Note: the PDK is modified. The flow below ran on IHP SG13G2 with a modified .lib file, in which the cells' delays, pin capacitances and power were randomly rescaled. The results are therefore not those of the original IHP SG13G2. The other PDK files (.lef, .gds, wire RC) are unchanged.

$ cat src/rtl/regfile_pkg.sv
// rtl/regfile_pkg.sv - shared constants and types for the multi-port register file
package regfile_pkg;

  localparam int XLEN_DEF  = 32;
  localparam int NREGS_DEF = 32;
  localparam int AW_DEF    = $clog2(NREGS_DEF);

  // Architectural x0: reads as zero, never written, never busy.
  localparam int unsigned REG_ZERO = 0;

  typedef logic [AW_DEF-1:0]   reg_idx_t;
  typedef logic [XLEN_DEF-1:0] xword_t;

endpackage

$ cat src/rtl/regfile_mp_if.sv
// rtl/regfile_mp_if.sv - read/write/issue bus of the multi-port register file
interface regfile_mp_if import regfile_pkg::*; #(
  parameter int XLEN   = XLEN_DEF,
  parameter int NREGS  = NREGS_DEF,
  parameter int NUM_RD = 2,
  parameter int NUM_WR = 2
);
  localparam int AW = $clog2(NREGS);

  logic [NUM_RD-1:0][AW-1:0]   read_reg;
  logic [NUM_RD-1:0][XLEN-1:0] read_data;
  logic [NUM_RD-1:0]           read_busy;
  logic [NUM_WR-1:0]           RegWrite;
  logic [NUM_WR-1:0][AW-1:0]   write_reg;
  logic [NUM_WR-1:0][XLEN-1:0] write_data;
  logic                        issue_valid;
  logic [AW-1:0]               issue_reg;
  logic                        any_busy;

  // Core side: drives addresses, writebacks and issues.
  modport master (
    output read_reg, RegWrite, write_reg, write_data, issue_valid, issue_reg,
    input  read_data, read_busy, any_busy
  );

  // Register file side.
  modport slave (
    input  read_reg, RegWrite, write_reg, write_data, issue_valid, issue_reg,
    output read_data, read_busy, any_busy
  );
endinterface

$ cat src/rtl/regfile_scoreboard.sv
// rtl/regfile_scoreboard.sv - per-register busy bits tracking in-flight producers
module regfile_scoreboard import regfile_pkg::*; #(
  parameter int NREGS  = NREGS_DEF,
  parameter int NUM_WR = 2,
  localparam int AW    = $clog2(NREGS)
) (
  input  logic                      clk,
  input  logic                      rsta,
  input  logic                      issue_valid_i,
  input  logic [AW-1:0]             issue_reg_i,
  input  logic [NUM_WR-1:0]         wr_en_i,
  input  logic [NUM_WR-1:0][AW-1:0] wr_reg_i,
  output logic [NREGS-1:0]          busy_o,
  output logic                      any_busy_o
);

  logic [NREGS-1:0] busy_q;
  logic [NREGS-1:0] busy_d;

  // Completing writes clear first, then a new issue sets, so a new producer wins.
  always_comb begin
    busy_d = busy_q;
    for (int p = 0; p < NUM_WR; p++) begin
      if (wr_en_i[p]) busy_d[wr_reg_i[p]] = 1'b0;
    end
    if (issue_valid_i) busy_d[issue_reg_i] = 1'b1;
    busy_d[REG_ZERO] = 1'b0;
  end

  // Busy state register, cleared asynchronously.
  always_ff @(posedge clk or negedge rsta) begin
    if (!rsta) busy_q <= '0;
    else       busy_q <= busy_d;
  end

  assign busy_o     = busy_q;
  assign any_busy_o = |busy_q[NREGS-1:1];

endmodule

$ cat src/rtl/regfile_mp.sv
// rtl/regfile_mp.sv - parametrised multi-port integer register file with bypass and scoreboard
module regfile_mp import regfile_pkg::*; #(
  parameter int XLEN   = XLEN_DEF,
  parameter int NREGS  = NREGS_DEF,
  parameter int NUM_RD = 2,
  parameter int NUM_WR = 2,
  parameter int BYPASS = 1
) (
  input  logic         clk,
  input  logic         rsta,
  regfile_mp_if.slave  bus
);

  localparam int AW  = $clog2(NREGS);
  localparam bit BYP = (BYPASS != 0);

  logic [NREGS-1:0][XLEN-1:0]  regs_q;
  logic [NREGS-1:0][XLEN-1:0]  regs_d;
  logic [NUM_WR-1:0]           wr_live;
  logic [NREGS-1:0]            busy;
  logic                        any_busy;
  logic [NUM_RD-1:0][XLEN-1:0] rd_val;
  logic [NUM_RD-1:0]           fwd_hit;

  // A write port is live only when enabled and not aimed at x0.
  always_comb begin
    wr_live = '0;
    for (int p = 0; p < NUM_WR; p++) begin
      wr_live[p] = bus.RegWrite[p] && (bus.write_reg[p] != AW'(REG_ZERO));
    end
  end

  // Next register contents; later ports overwrite earlier ones, so the highest index wins.
  always_comb begin
    regs_d = regs_q;
    for (int p = 0; p < NUM_WR; p++) begin
      if (wr_live[p]) regs_d[bus.write_reg[p]] = bus.write_data[p];
    end
    regs_d[REG_ZERO] = '0;
  end

  // Register storage, cleared asynchronously.
  always_ff @(posedge clk or negedge rsta) begin
    if (!rsta) regs_q <= '0;
    else       regs_q <= regs_d;
  end

  regfile_scoreboard #(
    .NREGS  (NREGS),
    .NUM_WR (NUM_WR)
  ) u_scoreboard (
    .clk           (clk),
    .rsta          (rsta),
    .issue_valid_i (bus.issue_valid),
    .issue_reg_i   (bus.issue_reg),
    .wr_en_i       (wr_live),
    .wr_reg_i      (bus.write_reg),
    .busy_o        (busy),
    .any_busy_o    (any_busy)
  );

  // Read lookup with forwarding from same-cycle writes, highest write port last.
  always_comb begin
    rd_val  = '0;
    fwd_hit = '0;
    for (int i = 0; i < NUM_RD; i++) begin
      rd_val[i] = regs_q[bus.read_reg[i]];
      for (int p = 0; p < NUM_WR; p++) begin
        if (wr_live[p] && (bus.write_reg[p] == bus.read_reg[i])) begin
          fwd_hit[i] = 1'b1;
          if (BYP) rd_val[i] = bus.write_data[p];
        end
      end
    end
  end

  // Outputs are forced to zero while reset is held, including forwarded data.
  always_comb begin
    bus.read_data = '0;
    bus.read_busy = '0;
    for (int i = 0; i < NUM_RD; i++) begin
      bus.read_data[i] = rsta ? rd_val[i] : '0;
      bus.read_busy[i] = rsta && busy[bus.read_reg[i]] && !(BYP && fwd_hit[i]);
    end
  end

  assign bus.any_busy = any_busy;

endmodule

$ cat src/flat_wrapper.sv
// flat-port wrapper written by rule: the top's interface ports become plain ports
module regfile_mp_flat import regfile_pkg::*;
#(
  parameter int XLEN   = XLEN_DEF,
  parameter int NREGS  = NREGS_DEF,
  parameter int NUM_RD = 2,
  parameter int NUM_WR = 2,
  parameter int BYPASS = 1
)
  (clk, rsta, bus_read_reg, bus_RegWrite, bus_write_reg, bus_write_data, bus_issue_valid, bus_issue_reg, bus_read_data, bus_read_busy, bus_any_busy);
  regfile_mp_if #(.XLEN(XLEN), .NREGS(NREGS), .NUM_RD(NUM_RD), .NUM_WR(NUM_WR)) bus_i ();
  input  logic clk;
  input  logic rsta;
  input wire logic [$bits(bus_i.read_reg)-1:0] bus_read_reg;
  input wire logic [$bits(bus_i.RegWrite)-1:0] bus_RegWrite;
  input wire logic [$bits(bus_i.write_reg)-1:0] bus_write_reg;
  input wire logic [$bits(bus_i.write_data)-1:0] bus_write_data;
  input wire logic [$bits(bus_i.issue_valid)-1:0] bus_issue_valid;
  input wire logic [$bits(bus_i.issue_reg)-1:0] bus_issue_reg;
  output wire logic [$bits(bus_i.read_data)-1:0] bus_read_data;
  output wire logic [$bits(bus_i.read_busy)-1:0] bus_read_busy;
  output wire logic [$bits(bus_i.any_busy)-1:0] bus_any_busy;
  assign bus_i.read_reg = bus_read_reg;
  assign bus_i.RegWrite = bus_RegWrite;
  assign bus_i.write_reg = bus_write_reg;
  assign bus_i.write_data = bus_write_data;
  assign bus_i.issue_valid = bus_issue_valid;
  assign bus_i.issue_reg = bus_issue_reg;
  assign bus_read_data = bus_i.read_data;
  assign bus_read_busy = bus_i.read_busy;
  assign bus_any_busy = bus_i.any_busy;
  regfile_mp #(.XLEN(XLEN), .NREGS(NREGS), .NUM_RD(NUM_RD), .NUM_WR(NUM_WR), .BYPASS(BYPASS)) u_core (.clk(clk), .rsta(rsta), .bus(bus_i));
endmodule
$ cat config.mk
export PLATFORM = ihp-sg13g2
export DESIGN_NAME = regfile_mp_flat
export DESIGN_NICKNAME = d
export VERILOG_FILES = /design/src/rtl/regfile_pkg.sv /design/src/rtl/regfile_mp_if.sv /design/src/rtl/regfile_scoreboard.sv /design/src/rtl/regfile_mp.sv /design/src/flat_wrapper.sv
export SDC_FILE = /design/constraint.sdc
export NUM_CORES = 2
export LEC_CHECK = 0
export ABC_AREA = 1
export BUFFER_PORTS_ARGS = -buffer_cell sg13g2_buf_4
export CORE_MARGIN = 24
export CORE_UTILIZATION = 30
export CTS_BUF_LIST = sg13g2_buf_16
export DETAILED_ROUTE_END_ITERATION = 8
export GPL_ROUTABILITY_DRIVEN = 0
export GPL_TIMING_DRIVEN = 1
export LIB_FILES = /design/modified/sg13g2_stdcell_typ_1p20V_25C.lib
export PLACE_DENSITY = 0.42
export SYNTH_ARGS = -nofsm -noshare
export SYNTH_HDL_FRONTEND = slang
export SYNTH_SLANG_ARGS = --single-unit
$ cat constraint.sdc
create_clock -name clk -period 2.5 [get_ports clk]
set_input_delay 0.125 -clock clk [delete_from_list [all_inputs] [get_ports clk]]
set_output_delay 0.125 -clock clk [all_outputs]
set_load 0.005 [all_outputs]
$ cat ihp-sg13g2_excerpts/config.mk
# Some lines of ihp-sg13g2/config.mk
# The design's config.mk overrides what is set with ?=.
export DONT_USE_CELLS += \
sg13g2_lgcp_1 \
sg13g2_sighold \
sg13g2_slgcp_1 \
sg13g2_dfrbp_2
export IO_PLACER_V ?= Metal2
export IO_PLACER_H ?= Metal3
export MIN_ROUTING_LAYER    ?= Metal2
export MAX_ROUTING_LAYER    ?= Metal5
$ cat ihp-sg13g2_excerpts/tech.lef
# Some lines of ihp-sg13g2/lef/sg13g2_tech.lef
LAYER Metal1
  TYPE ROUTING ;
  DIRECTION HORIZONTAL ;
  PITCH 0.42 ;
  WIDTH 0.16 ;
END Metal1
LAYER Metal2
  TYPE ROUTING ;
  DIRECTION VERTICAL ;
  PITCH 0.48 ;
  WIDTH 0.20 ;
END Metal2
LAYER Metal3
  TYPE ROUTING ;
  DIRECTION HORIZONTAL ;
  PITCH 0.42 ;
  WIDTH 0.20 ;
END Metal3
LAYER Metal4
  TYPE ROUTING ;
  DIRECTION VERTICAL ;
  PITCH 0.48 ;
  WIDTH 0.20 ;
END Metal4
LAYER Metal5
  TYPE ROUTING ;
  DIRECTION HORIZONTAL ;
  PITCH 0.42 ;
  WIDTH 0.20 ;
END Metal5
# Some lines of ihp-sg13g2/lef/sg13g2_stdcell.lef
SITE CoreSite
  CLASS CORE ;
  SIZE 0.48 BY 3.78 ;
END CoreSite
$ cat ihp-sg13g2_excerpts/setRC.tcl
# Some lines of ihp-sg13g2/setRC.tcl
# kohm/um and pF/um, for estimates until the routed wires are extracted.
set_layer_rc -layer Metal2 -resistance 2.53519E-03 -capacitance 1.69121E-04
set_layer_rc -layer Metal3 -resistance 1.54329E-03 -capacitance 1.82832E-04
set_layer_rc -layer Metal4 -resistance 6.31424E-04 -capacitance 1.66454E-04
set_layer_rc -layer Metal5 -resistance 6.84051E-04 -capacitance 8.57431E-05
set_wire_rc -signal -resistance 2.07259E-03 -capacitance 1.73072E-04
set_wire_rc -clock -resistance 2.48603E-03 -capacitance 1.44812E-04
$ cat ihp-sg13g2_excerpts/modified/cells.lib
/* modified .lib: these are not the original PDK's values */
/* An excerpt, not the whole library; the values are the modified ones that the flow read. It holds,
   for a selection of cell families, the type with the most instances after synthesis. Some cells of
   the worst setup path after layout are included. Some of that path's arcs have their delay table,
   with only the index points near the path's slews and loads. Further tables are examples, with
   their first few index points only. Everything else is left out. */
/* /design/modified/sg13g2_stdcell_typ_1p20V_25C.lib (modified) */
library (sg13g2_stdcell_typ_1p20V_25C) {
  delay_model : table_lookup;
  capacitive_load_unit (1,pf);
  leakage_power_unit : "1pW";
  time_unit : "1ns";
  voltage_unit : "1V";
  nom_voltage : 1.2;
  power_lut_template (POWER_7x7ds1) {
    variable_1 : input_transition_time;
    variable_2 : total_output_net_capacitance;
  }
  lu_table_template (TIMING_DELAY_7x7ds1) {
    variable_1 : input_net_transition;
    variable_2 : total_output_net_capacitance;
  }
  power_lut_template (passive_POWER_7x1ds1) {
    variable_1 : input_transition_time;
  }
  cell (sg13g2_a21oi_1) {
    area : 9.072;
    cell_leakage_power : 218.651;
    pin (Y) {
      direction : "output";
      function : "!((A1*A2)+B1)";
      timing () {
        related_pin : "A1";
        timing_sense : negative_unate;
        timing_type : combinational;
        cell_rise (TIMING_DELAY_7x7ds1) {
          index_1 ("0.0186, 0.0966");
          index_2 ("0.0234, 0.039");
          values ( \
            "0.134027, 0.201552", \
            "0.158371, 0.226214" \
          );
        }
      }
      internal_power () {
        related_pin : "B1";
        rise_power (POWER_7x7ds1) {
          index_1 ("0.0186, 0.0966, 0.174");
          index_2 ("0.001, 0.0234");
          values ( \
            "0.00330717, 0.00396702", \
            "0.00321951, 0.00360002", \
            "0.00344661, 0.00348712" \
          );
        }
      }
    }
    pin (A1) {
      direction : "input";
      capacitance : 0.00319476;
    }
    pin (A2) {
      direction : "input";
      capacitance : 0.00323246;
    }
    pin (B1) {
      direction : "input";
      capacitance : 0.00305099;
    }
  }
  cell (sg13g2_and3_1) {
    area : 12.7008;
    cell_leakage_power : 256.659;
    pin (X) {
      direction : "output";
      function : "(A*B*C)";
      timing () {
        related_pin : "A";
        timing_sense : positive_unate;
        timing_type : combinational;
        cell_rise (TIMING_DELAY_7x7ds1) {
          index_1 ("0.0186, 0.0966, 0.174");
          index_2 ("0.001, 0.0234, 0.039");
          values ( \
            "0.0791124, 0.145647, 0.184334", \
            "0.107096, 0.17408, 0.213021", \
            "0.127467, 0.195802, 0.234762" \
          );
        }
      }
    }
    pin (A) {
      direction : "input";
      capacitance : 0.00271322;
    }
    pin (B) {
      direction : "input";
      capacitance : 0.00269042;
    }
    pin (C) {
      direction : "input";
      capacitance : 0.00269905;
    }
  }
  cell (sg13g2_buf_1) {
    area : 7.2576;
    cell_leakage_power : 200.777;
    pin (X) {
      direction : "output";
      function : "A";
    }
    pin (A) {
      direction : "input";
      capacitance : 0.00344035;
    }
  }
  cell (sg13g2_buf_4) {
    area : 14.5152;
    pin (X) {
      direction : "output";
      function : "A";
      timing () {
        related_pin : "A";
        timing_sense : positive_unate;
        timing_type : combinational;
        cell_fall (TIMING_DELAY_7x7ds1) {
          index_1 ("0.0186, 0.0966, 0.174, 0.3294");
          index_2 ("0.001, 0.0936, 0.156");
          values ( \
            "0.0387157, 0.0785205, 0.100477", \
            "0.061904, 0.102334, 0.124387", \
            "0.0772055, 0.118929, 0.140963", \
            "0.0989793, 0.143706, 0.165816" \
          );
        }
      }
    }
    pin (A) {
      direction : "input";
      capacitance : 0.00562727;
    }
  }
  cell (sg13g2_dfrbpq_1) {
    area : 48.9888;
    cell_leakage_power : 975.086;
    pin (Q) {
      direction : "output";
      function : "IQ";
      timing () {
        related_pin : "CLK";
        timing_sense : non_unate;
        timing_type : rising_edge;
        cell_rise (TIMING_DELAY_7x7ds1) {
          index_1 ("0.0186, 0.0966");
          index_2 ("0.001, 0.0234");
          values ( \
            "0.103166, 0.146227", \
            "0.127963, 0.171403" \
          );
        }
      }
    }
    pin (CLK) {
      direction : "input";
      capacitance : 0.0034898;
      internal_power () {
        rise_power (passive_POWER_7x1ds1) {
          index_1 ("0.0186, 0.0966, 0.174");
          values ( \
            "0.013919, 0.0134322, 0.0134655" \
          );
        }
      }
    }
    pin (D) {
      direction : "input";
      capacitance : 0.00178872;
    }
    pin (RESET_B) {
      direction : "input";
      capacitance : 0.00640919;
    }
    ff (IQ,IQN) {
      clear : "RESET_B'";
      clocked_on : "CLK";
      next_state : "D";
    }
  }
  cell (sg13g2_inv_1) {
    area : 5.4432;
    cell_leakage_power : 128.527;
    pin (Y) {
      direction : "output";
      function : "!(A)";
    }
    pin (A) {
      direction : "input";
      capacitance : 0.00369901;
    }
  }
  cell (sg13g2_inv_2) {
    area : 7.2576;
    pin (Y) {
      direction : "output";
      function : "!(A)";
      timing () {
        related_pin : "A";
        timing_sense : negative_unate;
        timing_type : combinational;
        cell_fall (TIMING_DELAY_7x7ds1) {
          index_1 ("0.174, 0.3294, 0.6408, 1.263");
          index_2 ("0.1296, 0.216, 0.36");
          values ( \
            "0.225674, 0.311134, 0.449549", \
            "0.292725, 0.388977, 0.533401", \
            "0.397558, 0.517571, 0.685321", \
            "0.550292, 0.713345, 0.927176" \
          );
        }
      }
    }
    pin (A) {
      direction : "input";
      capacitance : 0.0073206;
    }
  }
  cell (sg13g2_mux2_1) {
    area : 18.144;
    cell_leakage_power : 475.434;
    pin (X) {
      direction : "output";
      function : "(!S*A0)+(S*A1)";
      timing () {
        related_pin : "A0";
        timing_sense : positive_unate;
        timing_type : combinational;
        cell_rise (TIMING_DELAY_7x7ds1) {
          index_1 ("0.0186, 0.0966");
          index_2 ("0.001, 0.0234");
          values ( \
            "0.068431, 0.1296", \
            "0.0991918, 0.160649" \
          );
        }
      }
    }
    pin (A0) {
      direction : "input";
      capacitance : 0.00316983;
    }
    pin (A1) {
      direction : "input";
      capacitance : 0.00328846;
    }
    pin (S) {
      direction : "input";
      capacitance : 0.00575735;
    }
  }
  cell (sg13g2_nand2_1) {
    area : 7.2576;
    cell_leakage_power : 138.93;
    pin (Y) {
      direction : "output";
      function : "!(A*B)";
      timing () {
        related_pin : "A";
        timing_sense : negative_unate;
        timing_type : combinational;
        cell_rise (TIMING_DELAY_7x7ds1) {
          index_1 ("0.0186, 0.0966, 0.174");
          index_2 ("0.001, 0.0234");
          values ( \
            "0.022718, 0.0868603", \
            "0.0437056, 0.129513", \
            "0.0541793, 0.163308" \
          );
        }
      }
    }
    pin (A) {
      direction : "input";
      capacitance : 0.00441547;
    }
    pin (B) {
      direction : "input";
      capacitance : 0.00455652;
    }
  }
  cell (sg13g2_nor2_1) {
    area : 7.2576;
    cell_leakage_power : 108.63;
    pin (Y) {
      direction : "output";
      function : "!(A+B)";
      timing () {
        related_pin : "A";
        timing_sense : negative_unate;
        timing_type : combinational;
        cell_rise (TIMING_DELAY_7x7ds1) {
          index_1 ("0.0186, 0.0966, 0.174");
          index_2 ("0.0648, 0.108");
          values ( \
            "0.328703, 0.527264", \
            "0.354323, 0.553134", \
            "0.377045, 0.576042" \
          );
        }
      }
    }
    pin (A) {
      direction : "input";
      capacitance : 0.00307109;
    }
    pin (B) {
      direction : "input";
      capacitance : 0.00294825;
    }
  }
  cell (sg13g2_o21ai_1) {
    area : 9.072;
    cell_leakage_power : 150.702;
    pin (Y) {
      direction : "output";
      function : "!((A1+A2)*B1)";
      timing () {
        related_pin : "A1";
        timing_sense : negative_unate;
        timing_type : combinational;
        cell_rise (TIMING_DELAY_7x7ds1) {
          index_1 ("0.0186, 0.0966");
          index_2 ("0.001, 0.0234");
          values ( \
            "0.0387681, 0.129704", \
            "0.055302, 0.148499" \
          );
        }
      }
      timing () {
        related_pin : "A2";
        timing_sense : negative_unate;
        timing_type : combinational;
        cell_fall (TIMING_DELAY_7x7ds1) {
          index_1 ("0.3294, 0.6408");
          index_2 ("0.0234, 0.039, 0.0648");
          values ( \
            "0.141641, 0.185893, 0.252662", \
            "0.18237, 0.236695, 0.313539" \
          );
        }
      }
      internal_power () {
        related_pin : "B1";
        rise_power (POWER_7x7ds1) {
          index_1 ("0.0186, 0.0966, 0.174");
          index_2 ("0.001, 0.0234");
          values ( \
            "0.00170888, 0.00222709", \
            "0.00155412, 0.00198893", \
            "0.00170374, 0.00184296" \
          );
        }
      }
    }
    pin (A1) {
      direction : "input";
      capacitance : 0.00397843;
    }
    pin (A2) {
      direction : "input";
      capacitance : 0.00394191;
    }
    pin (B1) {
      direction : "input";
      capacitance : 0.00378736;
    }
  }
  cell (sg13g2_or2_1) {
    area : 9.072;
    cell_leakage_power : 135.576;
    pin (X) {
      direction : "output";
      function : "(A+B)";
      timing () {
        related_pin : "A";
        timing_sense : positive_unate;
        timing_type : combinational;
        cell_rise (TIMING_DELAY_7x7ds1) {
          index_1 ("0.0186, 0.0966");
          index_2 ("0.001, 0.0234, 0.039");
          values ( \
            "0.038893, 0.0844153, 0.114384", \
            "0.064536, 0.110419, 0.140425" \
          );
        }
      }
    }
    pin (A) {
      direction : "input";
      capacitance : 0.00325875;
    }
    pin (B) {
      direction : "input";
      capacitance : 0.0030322;
    }
  }
  cell (sg13g2_xnor2_1) {
    area : 14.5152;
    cell_leakage_power : 432.383;
    pin (Y) {
      direction : "output";
      function : "!(A^B)";
      timing () {
        related_pin : "A";
        timing_sense : non_unate;
        timing_type : combinational;
        cell_rise (TIMING_DELAY_7x7ds1) {
          index_1 ("0.0186, 0.0966, 0.174");
          index_2 ("0.001, 0.0234");
          values ( \
            "0.0386212, 0.132355", \
            "0.0581758, 0.155194", \
            "0.0703235, 0.174921" \
          );
        }
      }
    }
    pin (A) {
      direction : "input";
      capacitance : 0.00826403;
    }
    pin (B) {
      direction : "input";
      capacitance : 0.00747982;
    }
  }
}
(results with the modified .lib)
==> Yosys cells after proc, flatten, opt, wreduce, memory -nomap -nowiden <==
Cells that the tools add are included.
{ "word_totals": {"ff_bits": 1023, "latch_bits": 0, "mem_bits_rw": 0, "rom_bits": 0, "input_bits": 94, "word_cells": 102, "memories": 0} }
{ "op_classes": {"addsub": 0, "n_mul": 0, "n_div": 0, "order_cmp": 8, "n_eq_ne": 4, "n_shift": 0, "mux": 35, "bitwise_logic": 5, "n_reduce_logical": 18} }
{ "ops": {"columns": ["cell", "n"], "rows": [
  ["$bwmux 1024", 2],
  ["$mux 1024", 2],
  ["$mux 32", 13],
  ["$bmux 32 s5", 2],
  ["$demux 32 s5", 2],
  ["$and 32x32->32", 2],
  ["$not 32->32", 2],
  ["$or 32x32->32", 1],
  ["$reduce_or 31->1", 1],
  ["$lt 5x6->1 const B", 5],
  ["$eq 5x5->1", 4],
  ["$demux 1 s5", 3],
  ["$ge 5x1->1 const B", 3],
  ["$logic_and 1x1->1", 13],
  ["$bmux 1 s5", 2],
  ["$reduce_bool 5->1", 2],
  ["$mux 1", 9],
  ["$logic_not 1->1", 2]
]} }

==> Longest topological paths before layout <==
{ "logic_depth": {"word_depth": 11, "mapped_depth": 15, "depth_no_buf": 12} }

==> Cells and area by module <==
Synthesis repeated with hierarchy kept, for this count alone.
{ "hier_totals": {"cells_unflattened": 9980, "area_unflattened_um2": 130326.1} }
{ "modules_own_cells": {"columns": ["mod", "instances", "cells_each", "area_each_um2", "seq_area_each_um2"], "rows": [
  ["regfile_mp", 1, 9736, 127072.9, 48596.9],
  ["regfile_scoreboard", 1, 244, 3253.2, 1518.7]
]} }

==> Least setup slack after synthesis <==
No wires, ideal clock.
{ "synth_timing": {"path_type": "in2out", "startpoint": "input bus_read_reg[2]", "endpoint": "output bus_read_data[9]", "arrival_time_ns": 0.806, "required_ns": 2.375, "path_slack_ns": 1.569, "stages": 11, "path_cell_list": "buf_4 -> inv_1 -> buf_4 -> buf_8 -> buf_4 -> buf_4 -> nand2_1 -> a221oi_1 -> a21oi_1 -> o21ai_1 -> nor2b_1"} }
{ "synth_between": {"elab_chain_cells": 5, "word_cells_on_any_way": 9} }
{ "synth_rtl": {"columns": ["item", "line_no", "source"], "rows": [
  ["start, declared", "flat_wrapper.sv:14", "input wire logic [$bits(bus_i.read_reg)-1:0] bus_read_reg;"],
  ["$bmux 32 s5 / $eq 5x5->1 (equally long branches)", "regfile_mp.sv:67, regfile_mp.sv:69", null],
  ["$mux 32 (implied by the code) / $logic_and 1x1->1 (equally long branches)", "regfile_mp.sv:67, regfile_mp.sv:69", null],
  ["$mux 32", "regfile_mp.sv:69", "if (wr_live[p] && (bus.write_reg[p] == bus.read_reg[i])) begin"],
  ["$mux 32 (*)", "regfile_mp.sv:69", null],
  ["$mux 32 (*)", "regfile_mp.sv:82", "bus.read_data[i] = rsta ? rd_val[i] : '0;"],
  ["end, declared", "flat_wrapper.sv:20", "output wire logic [$bits(bus_i.read_data)-1:0] bus_read_data;"]
]} }
Mark *: on every way between the ends. The rest lies on a longest branch, timed or not. The select of a mux whose other input is x is not followed.

==> Worst setup path in the final report <==
{ "layout_timing": {"startpoint": "input bus_read_reg[6]", "endpoint": "output bus_read_data[37]"} }
Same word-level chain as after synthesis.

==> Use of the excerpt's cells after synthesis <==
{ "synth_cell_usage": {"columns": ["cell_type", "n", "area_um2"], "rows": [
  ["o21ai_1", 2252, 20430.1],
  ["dfrbpq_1", 1023, 50115.5],
  ["a21oi_1", 958, 8691.0],
  ["inv_1", 890, 4844.4],
  ["nor2_1", 779, 5653.7],
  ["nand2_1", 586, 4253.0],
  ["buf_1", 419, 3040.9],
  ["buf_4", 160, 2322.4],
  ["inv_2", 35, 254.0],
  ["xnor2_1", 15, 217.7],
  ["and3_1", 9, 114.3],
  ["or2_1", 3, 27.2],
  ["mux2_1", 1, 18.1],
  ["types not in the excerpt (21)", 1953, 20633.8],
  ["all cells", 9083, 120616.4]
]} }

==> Slew, load and delay along the final worst setup path <==
With extracted wires. A load is pins plus wire; the timer also models wire resistance, so a delay can differ from the table's value at that load.
{ "layout_path_start": {"path_type": "in2out", "port_arrival_ns": 0.1250} }
{ "layout_path_arcs": {"columns": ["cell_type", "arc", "edges", "wire_delay_in_ns", "input_transition_ns", "load_pF", "cell_delay_ns"], "rows": [
  ["buf_4", "A->X", "fall->fall", 0.0002, 0.0003, 0.0943, 0.0683],
  ["nor2_1", "A->Y", "fall->rise", 0.0082, 0.0540, 0.0687, 0.3568],
  ["inv_2", "A->Y", "rise->fall", 0.0025, 0.4549, 0.1495, 0.3558],
  ["buf_4", "A->X", "fall->fall", 0.0005, 0.2725, 0.1425, 0.1485],
  ["o21ai_1", "A1->Y", "fall->rise", 0.0066, 0.0770, 0.0046, 0.0660],
  ["nor3_1", "B->Y", "rise->fall", 0.0000, 0.0486, 0.0103, 0.0493],
  ["nor3_1", "B->Y", "fall->rise", 0.0002, 0.0429, 0.0455, 0.3768],
  ["o21ai_1", "A2->Y", "rise->fall", 0.0032, 0.4682, 0.0384, 0.2055],
  ["buf_1", "A->X", "fall->fall", 0.0021, 0.1626, 0.0052, 0.0702],
  ["a21oi_1", "A1->Y", "fall->rise", 0.0000, 0.0190, 0.0317, 0.1692],
  ["buf_4", "A->X", "rise->rise", 0.0014, 0.2099, 0.0087, 0.0985]
]} }
{ "layout_path_end": {"arrival_time_ns": 2.1150, "required_ns": 2.3750, "path_slack_ns": 0.2600} }

(results with the modified .lib)
==> impl_metrics.yaml <==
outcome:
  outcome: "finished with violations"
  violations: "fanout limit"
clock_tree:
  cts_setup_buffers: 0
  clk_pin_slew_ns: 0.02
  clock-sinks: 1023
  cts_made_buffers: 177
  holdBufCountCts: 86
  root_buffer: "buf_16"
  cts_tree: "done"
  post_cts_resized: 0
  htreeDepth: 5
  clk_latency_ns: 0.30
  clockBufferDepth: 4
synth:
  synth_cell_types: 34
  synth_top_area_frac: 0.415
  synth_mux_area_frac: 0.000150
  synth_cells: 9083
  synthTopCellsByArea: "dfrbpq_1, o21ai_1, a22oi_1"
  syn_area_mm2: 0.121
  synth-simple-area-share: 0.128
  synth_comb_area_leader: "compound AO/OA/AOI/OAI gates"
  syn-num-nets: 9177
  ys_seq_area_frac: 0.415
  ys_warn_count: 1
  ys_ff_latch: 1023
  synthFlopType: "dfrbpq_1"
  synth_area_per_cell_um2: 13.3
  synth_area_leader_cell: "dfrbpq_1"
  synthXorXnorAreaFrac: 0.00229
  synth_compound_area_frac: 0.323
min_path:
  hp-class: "input pin to register"
timing:
  finClkSkew_ns: 0
  max_freq_mhz: 446
  setup_slack_ns: 0.260
  min_period_ns: 2.24
  drv_fanout: 2
  rsz0062_at_grt: "no"
  post-route-period-util: 0.896
  tightestPinTransition_ns: 1.18
  setup-tns-final_ns: 0
  setup_viol: 0
  relSlewSlack: 0.530
  hold_viol_final: 0
  slew_violations: 0
cells_and_area:
  fillerInstances: 27100
  drive_gt1_frac: 0.0651
  layout_commonest_cell: "o21ai_1"
  layout_common_cells: "o21ai_1, buf_1, dfrbpq_1"
  fin_nets: 10200
  stdcell_area_mm2: 0.134
  area_delta_synth_final_pct: 11.3
  postLayoutCoreUtil: 0.335
floorplanning:
  io_pins: 161
  rows: 167
  dieArea_mm2: 0.465
  num_tap_cells: 0
  fp.dieW_um: 682
  start_util: 0.301
  chipHeight_um: 682
  core-area_mm2: 0.400
global_route:
  grt_max_degree: 17
  grt-busiest-layer: "Metal2"
  grt_pass1_wl_um: 830000
  antenna_found_initial: 26
  use_metal4: 0.0322
  grt_use_metal2: 0.361
  grt_pass1_vias: 74600
  grt_use_metal3: 0.296
  grt_overflow_total: 0
  track_usage: 0.172
pwr:
  p_leak_nw: 27100
  power_density_mw_per_mm2: 516
  ir_drop_mv: 17.0
place:
  place_area_mm2: 0.125
  hpwl_um: 505000
  dpl_worst_slack_ns: 0.323
  io_buffer_count: 160
setup_path:
  path_cells: "buf_4 > nor2_1 > inv_2 > buf_4 > o21ai_1 > nor3_1 > nor3_1 > o21ai_1 > buf_1 > a21oi_1 > buf_4"
  cp.required_ns: 2.38
  slowest_delay_ns: 0.38
  cp.arrival_ns: 2.11
  path_common_cell: "buf_4"
  crit_path_end_kind: "primary output"
  crit_type: "input pin to primary output"
  cpMaxStageDelayCell: "nor3_1"
  critPathMaxFanout: 8
  cp-start-kind: "input pin"
routing:
  firstDrtPassIters: 6
  wl_per_cell_um: 64.1
  drc: 0
  vias: 81600
  drt_wl_total_um: 646000
  detail-route-antenna-nets: 0
  drt_iter0_markers: 10200
  routed_via_density: 8.10
run:
  maxCapViolCount: 0
[path summary, 6_finish.rpt]
check,slack [ns],start,to,cells after the start
max,0.26,bus_read_reg[6],bus_read_data[37],11
min reg2reg,0.21,u_core.regs_q[374],u_core.regs_q[374],2
min in group asynchronous,0.30,rsta,u_core.regs_q[351],3
max reg2reg,1.94,u_core.regs_q[132],u_core.regs_q[132],3
max in group asynchronous,0.93,rsta,u_core.regs_q[940],9
min,0.17,bus_write_data[29],u_core.regs_q[157],5
[power breakdown]
group	internal, mW	switching [mW]
combinational	3.73	6.69
sequential	35.0	2.35
clock	14.0	7.37
total	52.8	16.4
[registers in the layout, indices dropped and copies added (netlist names)]
| register | cells |
|---|---|
| u_core.u_scoreboard.busy_o | 31 |
| u_core.regs_q | 992 |
[cell usage after synthesis (45+ instances only)]
cell and n:
buf_1 419, nand3_1 142, nand2_1 586, buf_8 45, a22oi_1 851, buf_2 401
inv_1 890, buf_4 160, a21oi_1 958, dfrbpq_1 1023, o21ai_1 2252, nor3_1 260
nor2_1 779, nor2b_1 83
[final cells by class]
type,count,area (µm²),area share
Clock buffer,177,8030,0.0598
Timing Repair Buffer,1828,15800,0.118
Multi-Input combinational cell,6073,54700,0.408
Antenna cell,10,54.4,0.000405
Clock inverter,1,5.44,0.0000405
Sequential cell,1023,50100,0.373
Inverter,956,5490,0.0409
[layer usage]
layer | wire length (µm) | part of all wire
Metal5 | 11900 | 0.018
Metal4 | 74800 | 0.12
Metal3 | 302000 | 0.47
Metal2 | 257000 | 0.40
[cell families (layout without fill, tap and decap cells)]
group | Yosys count | count (layout)
xor+xnor | 19 | 19
simple gates | 1943 | 1943
other cells | 0 | 10
compound gates | 4110 | 4110
buf+inv | 1987 | 2962
mux | 1 | 1
flops | 1023 | 1023
[critical path, delay by kind of cell]
family          cells  cell delay [ns]
buf+inv             5             0.75
compound gates      3             0.45
simple gates        3             0.79
[per-stage QoR]
step	total power, mW	hold slack [ns]	std cells
floorplan	43.0	0.189	9083
global placement	47.3	0.202	9788
detailed placement	47.3	0.202	9788
CTS	68.5	0.00233	10100
global route	70.6	0.00976	10100
finish	69.2	0.174	10100
Power figures use the tool's default switching activity.
